$ cat config.mk
export PLATFORM = ihp-sg13g2
export DESIGN_NAME = ascon_msg_pad
export DESIGN_NICKNAME = d
export VERILOG_FILES = /design/src/rtl/ascon_msg_pad.sv
export SDC_FILE = /design/constraint.sdc
export NUM_CORES = 1
export LEC_CHECK = 0
export BUFFER_PORTS_ARGS = -buffer_cell sg13g2_buf_2
export CORE_ASPECT_RATIO = 1.5
export CORE_MARGIN = 20
export CORE_UTILIZATION = 35
export CTS_CLUSTER_DIAMETER = 30
export DETAILED_ROUTE_END_ITERATION = 6
export GPL_TIMING_DRIVEN = 0
export PLACE_DENSITY = 0.63
export SLEW_MARGIN = 20
export SYNTH_ARGS = -nofsm -noshare
export SYNTH_HDL_FRONTEND = slang
export SYNTH_SLANG_ARGS = --single-unit
$ cat constraint.sdc
create_clock -name clk -period 3.7 [get_ports clk]
set_clock_uncertainty 0.05 [all_clocks]
set_input_delay 0.74 -clock clk [delete_from_list [all_inputs] [get_ports clk]]
set_output_delay 0.74 -clock clk [all_outputs]
set_load 0.05 [all_outputs]
$ cat src/rtl/ascon_msg_pad.sv
// Packs an Ascon message byte stream into 64-bit rate blocks, applies 0x80/zero
// padding and flags the final block for the hash controller.
module ascon_msg_pad #(
    parameter int RATE_BYTES = 8,
    parameter int CNT_W      = 32
) (
    input  logic             clk,
    input  logic             rst,
    input  logic             in_valid,
    output logic             in_ready,
    input  logic [7:0]       in_data,
    input  logic             in_last,
    input  logic             in_empty,
    output logic             blk_valid,
    input  logic             blk_ready,
    output logic [63:0]      blk_data,
    output logic             blk_last,
    output logic [CNT_W-1:0] msg_bytes
);

    typedef enum logic [1:0] {FILL, EMIT, PAD} state_t;

    localparam logic [3:0]  LAST_IDX  = 4'(RATE_BYTES - 1);
    localparam logic [63:0] PAD_BLOCK = 64'h8000_0000_0000_0000;

    state_t           r_state;
    logic [3:0]       r_idx;
    logic [63:0]      r_buf;
    logic             r_last;
    logic             r_padPend;
    logic             r_blkValid;
    logic [CNT_W-1:0] r_cnt;

    logic             w_accept;
    logic             w_handshake;
    logic [3:0]       w_idxAfter;
    logic [CNT_W-1:0] w_cntInc;
    logic [63:0]      w_nextBuf;

    assign in_ready    = (r_state == FILL) && !rst;
    assign w_accept    = in_valid && in_ready;
    assign w_handshake = r_blkValid && blk_ready;
    assign w_idxAfter  = r_idx + 4'd1;
    assign w_cntInc    = (r_cnt == '1) ? r_cnt : r_cnt + 1'b1;

    // Buffer after the current beat: earlier bytes kept, this byte (or the pad
    // marker for an empty terminator) written, pad marker after a last data byte.
    always_comb begin
        w_nextBuf = '0;
        for (int k = 0; k < 8; k++) begin
            if (4'(k) < r_idx) begin
                w_nextBuf[63-8*k -: 8] = r_buf[63-8*k -: 8];
            end else if (4'(k) == r_idx) begin
                w_nextBuf[63-8*k -: 8] = in_empty ? 8'h80 : in_data;
            end else if ((4'(k) == w_idxAfter) && in_last && !in_empty) begin
                w_nextBuf[63-8*k -: 8] = 8'h80;
            end
        end
    end

    always_ff @(posedge clk or posedge rst) begin
        if (rst) begin
            r_state    <= FILL;
            r_idx      <= '0;
            r_buf      <= '0;
            r_last     <= 1'b0;
            r_padPend  <= 1'b0;
            r_blkValid <= 1'b0;
            r_cnt      <= '0;
        end else begin
            case (r_state)
                FILL: begin
                    if (w_accept) begin
                        if (in_empty) begin
                            // An empty beat without in_last carries nothing and is dropped.
                            if (in_last) begin
                                r_buf      <= w_nextBuf;
                                r_last     <= 1'b1;
                                r_padPend  <= 1'b0;
                                r_blkValid <= 1'b1;
                                r_state    <= EMIT;
                            end
                        end else begin
                            r_buf <= w_nextBuf;
                            r_cnt <= w_cntInc;
                            if (r_idx == LAST_IDX) begin
                                r_idx      <= w_idxAfter;
                                r_last     <= 1'b0;
                                r_padPend  <= in_last;
                                r_blkValid <= 1'b1;
                                r_state    <= EMIT;
                            end else if (in_last) begin
                                r_last     <= 1'b1;
                                r_padPend  <= 1'b0;
                                r_blkValid <= 1'b1;
                                r_state    <= EMIT;
                            end else begin
                                r_idx <= w_idxAfter;
                            end
                        end
                    end
                end
                EMIT: begin
                    if (w_handshake) begin
                        if (r_padPend) begin
                            r_buf     <= PAD_BLOCK;
                            r_last    <= 1'b1;
                            r_padPend <= 1'b0;
                            r_state   <= PAD;
                        end else begin
                            r_idx      <= '0;
                            r_buf      <= '0;
                            r_last     <= 1'b0;
                            r_blkValid <= 1'b0;
                            r_state    <= FILL;
                            if (r_last) begin
                                r_cnt <= '0;
                            end
                        end
                    end
                end
                PAD: begin
                    if (w_handshake) begin
                        r_idx      <= '0;
                        r_buf      <= '0;
                        r_last     <= 1'b0;
                        r_blkValid <= 1'b0;
                        r_cnt      <= '0;
                        r_state    <= FILL;
                    end
                end
                default: r_state <= FILL;
            endcase
        end
    end

    assign blk_valid = r_blkValid;
    assign blk_data  = r_buf;
    assign blk_last  = r_last;
    assign msg_bytes = r_cnt;

endmodule

==> summary.txt <==
Critical path
  • R2r startpoint: msg_bytes[0]
  • Critical path startpoint: msg_bytes[0]
  • Crit. End Element: register
  • WP data required: 3.81 ns
  • Crit path DAT: ~2.2 ns
  • Critical setup path kind: reg -> reg
  • Crit-path max FO: 8
  • Startpoint Class: register

Layout
  • Share of cells above drive strength 1: 0.205
  • Post-layout util: 0.434
  • Most common cell after layout, fill and taps aside: buf_2
  • # diodes: 0
  • Commonest non-fill, non-tap cells in the layout: buf_2 (122), dfrbpq_1 (105), o21ai_1 (98)
  • Fin nets: 750
  • Area Growth Syn to Fin: 21.6%
  • Final instance area: ~0.012 mm2

Routing
  • Antenna-violating nets left: 0
  • Routed wire length: around 23 mm
  • Residual DRC: 0
  • DR vias: roughly 4.8k
  • Routed wl Metal3: approximately 10 mm
  • Max Used Layer: Metal4
  • DR pass1 iterations: 5
  • Routed WL per cell: slightly above 30 um
  • Metal2 wire length: roughly 11 mm
  • Metal4 WL post-DR: ~1.1 mm
  • Initial DRC count: around 280
  • Avg Vias per Cell: around 6.4

Timing
  • Final min period: roughly 2.1 ns
  • Setup tns final: 0 ns
  • Worst-Margin Slew: around 0.38 ns
  • RSZ-0062 raised after global routing: false
  • Fin crit share: 0.577
  • Max-fanout violation count: 1
  • Hold Vio Cnt, Final: 0
  • Fmax: about 470 MHz
  • Fin. max-slew vios: 0
  • Setup Viol. Count Final: 0
  • Max-slew headroom: 0.849

CTS
  • H-tree depth: 4
  • Clk Latency, worst-skew pair: roughly 0.3 ns
  • CTS hold repair buffers: 0
  • TritonCTS Buffers: 17
  • Clock Path Buffers: 2
  • Post-CTS Resized: 0
  • Clk slew on worst S/H paths: ~0.030 ns
  • CTS root buf: buf_8
  • Clk sinks: about 110
  • CTS tree: built
  • Setup bufs post-CTS: 0

Floorplanning
  • Die width: between 150 and 200 um
  • Starting Density: 0.357
  • I/O Pins: 113
  • # rows: 53
  • Core area: roughly 0.027 mm2
  • Die Ht: approximately 240 um
  • Well Taps: 0
  • Die Area: ~0.043 mm2

Power and ir drop
  • Total power: ~3.8 mW
  • Clock share of power: 0.265
  • Power Internal: 2.72 mW
  • Switching Share: 0.275
  • Leak pwr: a little over 1000 nW
  • P_sw: 1.03 mW
  • Peak supply drop: ~5900 uV
  • Pwr per Cell Area: 320 mW/mm2
  • Logic pwr share: 0.252
  • Sequential fraction of design power: 0.483

Placement
  • Placed Area: around 0.011 mm2
  • I/O Buffers: 111
  • RD Place Congestion: ~0.57
  • Hpwl dp: ~18 mm

Synth
  • Area share of the largest cell type after synthesis: 0.534
  • Yosys cell types: 28
  • Average cell area after synthesis: roughly 17 um2
  • Synthesis Warnings: 1
  • Top cells by area, synth: dfrbpq_1 (53%), o21ai_1 (9.2%), mux2_1 (6.4%)
  • #FFs+latches synth: between 100 and 150
  • Post-Syn Area: between 0.009 and 0.01 mm2
  • Mapped Cells: roughly 570
  • Post-synth net total: between 500 and 600
  • Area leader, netlist: dfrbpq_1
  • Sequential area share after synthesis: 0.534

Hold path
  • Hold WC Path Type: reg -> reg
  • Hold Startpoint: blk_data[62]

GRT
  • Initial antenna violation count: 0
  • Vias in the first global route: between 4k and 5k
  • GRT Overall Usage: 0.0715
  • First-pass GRT wire length: 34.0 mm
  • Largest net degree at the start of global routing: 17
  • Gr ovfl total: 0

Outcome
  • Status: finished with violations
  • Failing checks: fanout limit

Flow run
  • Max-cap violations: 0
==> per-stage QoR <==
step / instances / hold slack (ns) / setup slack [ns]
detailed placement: 717 / 0.226 / 1.43
CTS: 741 / 0.235 / 1.55
global route: 741 / 0.241 / 1.43
global placement: 677 / 0.221 / 0.149
floorplan: 566 / 0.257 / 0.897
finish: 741 / 0.233 / 1.57
==> layer usage <==
metal | vias to the layer above | global-route usage
Metal1 | 2380 | -
Metal2 | 2227 | 0.177
Metal3 | 158 | 0.112
Metal4 | 0 | 0.00482
Metal5 | - | 0
==> logic make-up (layout without fill, tap and decap cells) <==
family / after synthesis / after routing / synth area share
simple gates: 217 / 217 / 0.193
compound gates: 153 / 153 / 0.152
flops: 105 / 105 / 0.534
buf+inv: 55 / 230 / 0.0538
mux: 34 / 34 / 0.0640
xor+xnor: 2 / 2 / 0.00301
==> power by group through the flow <==
stage          Combinational [mW]  Clock, mW  Sequential, mW
6_report                    0.947      0.997            1.81
5_1_grt                      1.02       1.06            1.82
4_1_cts                     0.948       1.02            1.81
3_5_place_dp                0.945          0            1.83
3_3_place_gp                0.899          0            1.84
2_1_floorplan               0.448          0            2.04
==> state kept, by name, indices dropped and copies added (netlist names) <==
name,count
blk_data,64
r_idx,4
blk_last,1
blk_valid,1
r_state,2
r_padPend,1
msg_bytes,32
==> Yosys cell counts <==
cell and instances:
xor2_1 1, buf_1 24, nand2_1 49, a21oi_2 1, nor2_1 56, mux2_1 34, and2_1 17, nand3_1 20
nor2b_1 9, buf_2 11, nor3_1 21, buf_8 6, nand2b_1 19, o21ai_1 98, a21o_1 18, and4_1 5
xnor2_1 1, or2_1 8, a22oi_1 6, nor4_2 2, inv_1 11, or3_1 2, nor4_1 3, nand4_1 5
a21oi_1 30, dfrbpq_1 105, nor3_2 1, buf_4 3
==> worst max-delay path, cell delays in order, from the launching register on <==
cell,delay [ns]
dfrbpq_1,0.20
buf_8,0.09
and4_1,0.18
buf_8,0.09
nand4_1,0.12
buf_4,0.12
nor4_2,0.15
buf_4,0.13
buf_1,0.16
a21o_1,0.17
buf_8,0.09
buf_8,0.07
buf_1,0.20
o21ai_1,0.11
o21ai_1,0.06
==> area by class of cell <==
class,instances,area (um2)
fill,1625,15300
sequential,105,5140
multi-input combinational,406,3980
timing repair buffer,151,1300
clock buffer,17,749
buffer,44,459
inverter,11,59.9
clock inverter,7,38.1
==> worst paths after layout <==
| kind | end | slack, ns | cells past startpoint |
|---|---|---|---|
| setup reg to reg | msg_bytes[27] | 1.57 | 14 |
| hold / removal | blk_data[62] | 0.23 | 2 |
| max in group asynchronous | blk_data[10] | 2.09 | 6 |
| setup / recovery | msg_bytes[27] | 1.57 | 14 |
| min in group asynchronous | msg_bytes[12] | 0.90 | 4 |
| hold reg to reg | blk_data[62] | 0.23 | 2 |
Note: power is estimated with default switching activity, not from simulation.
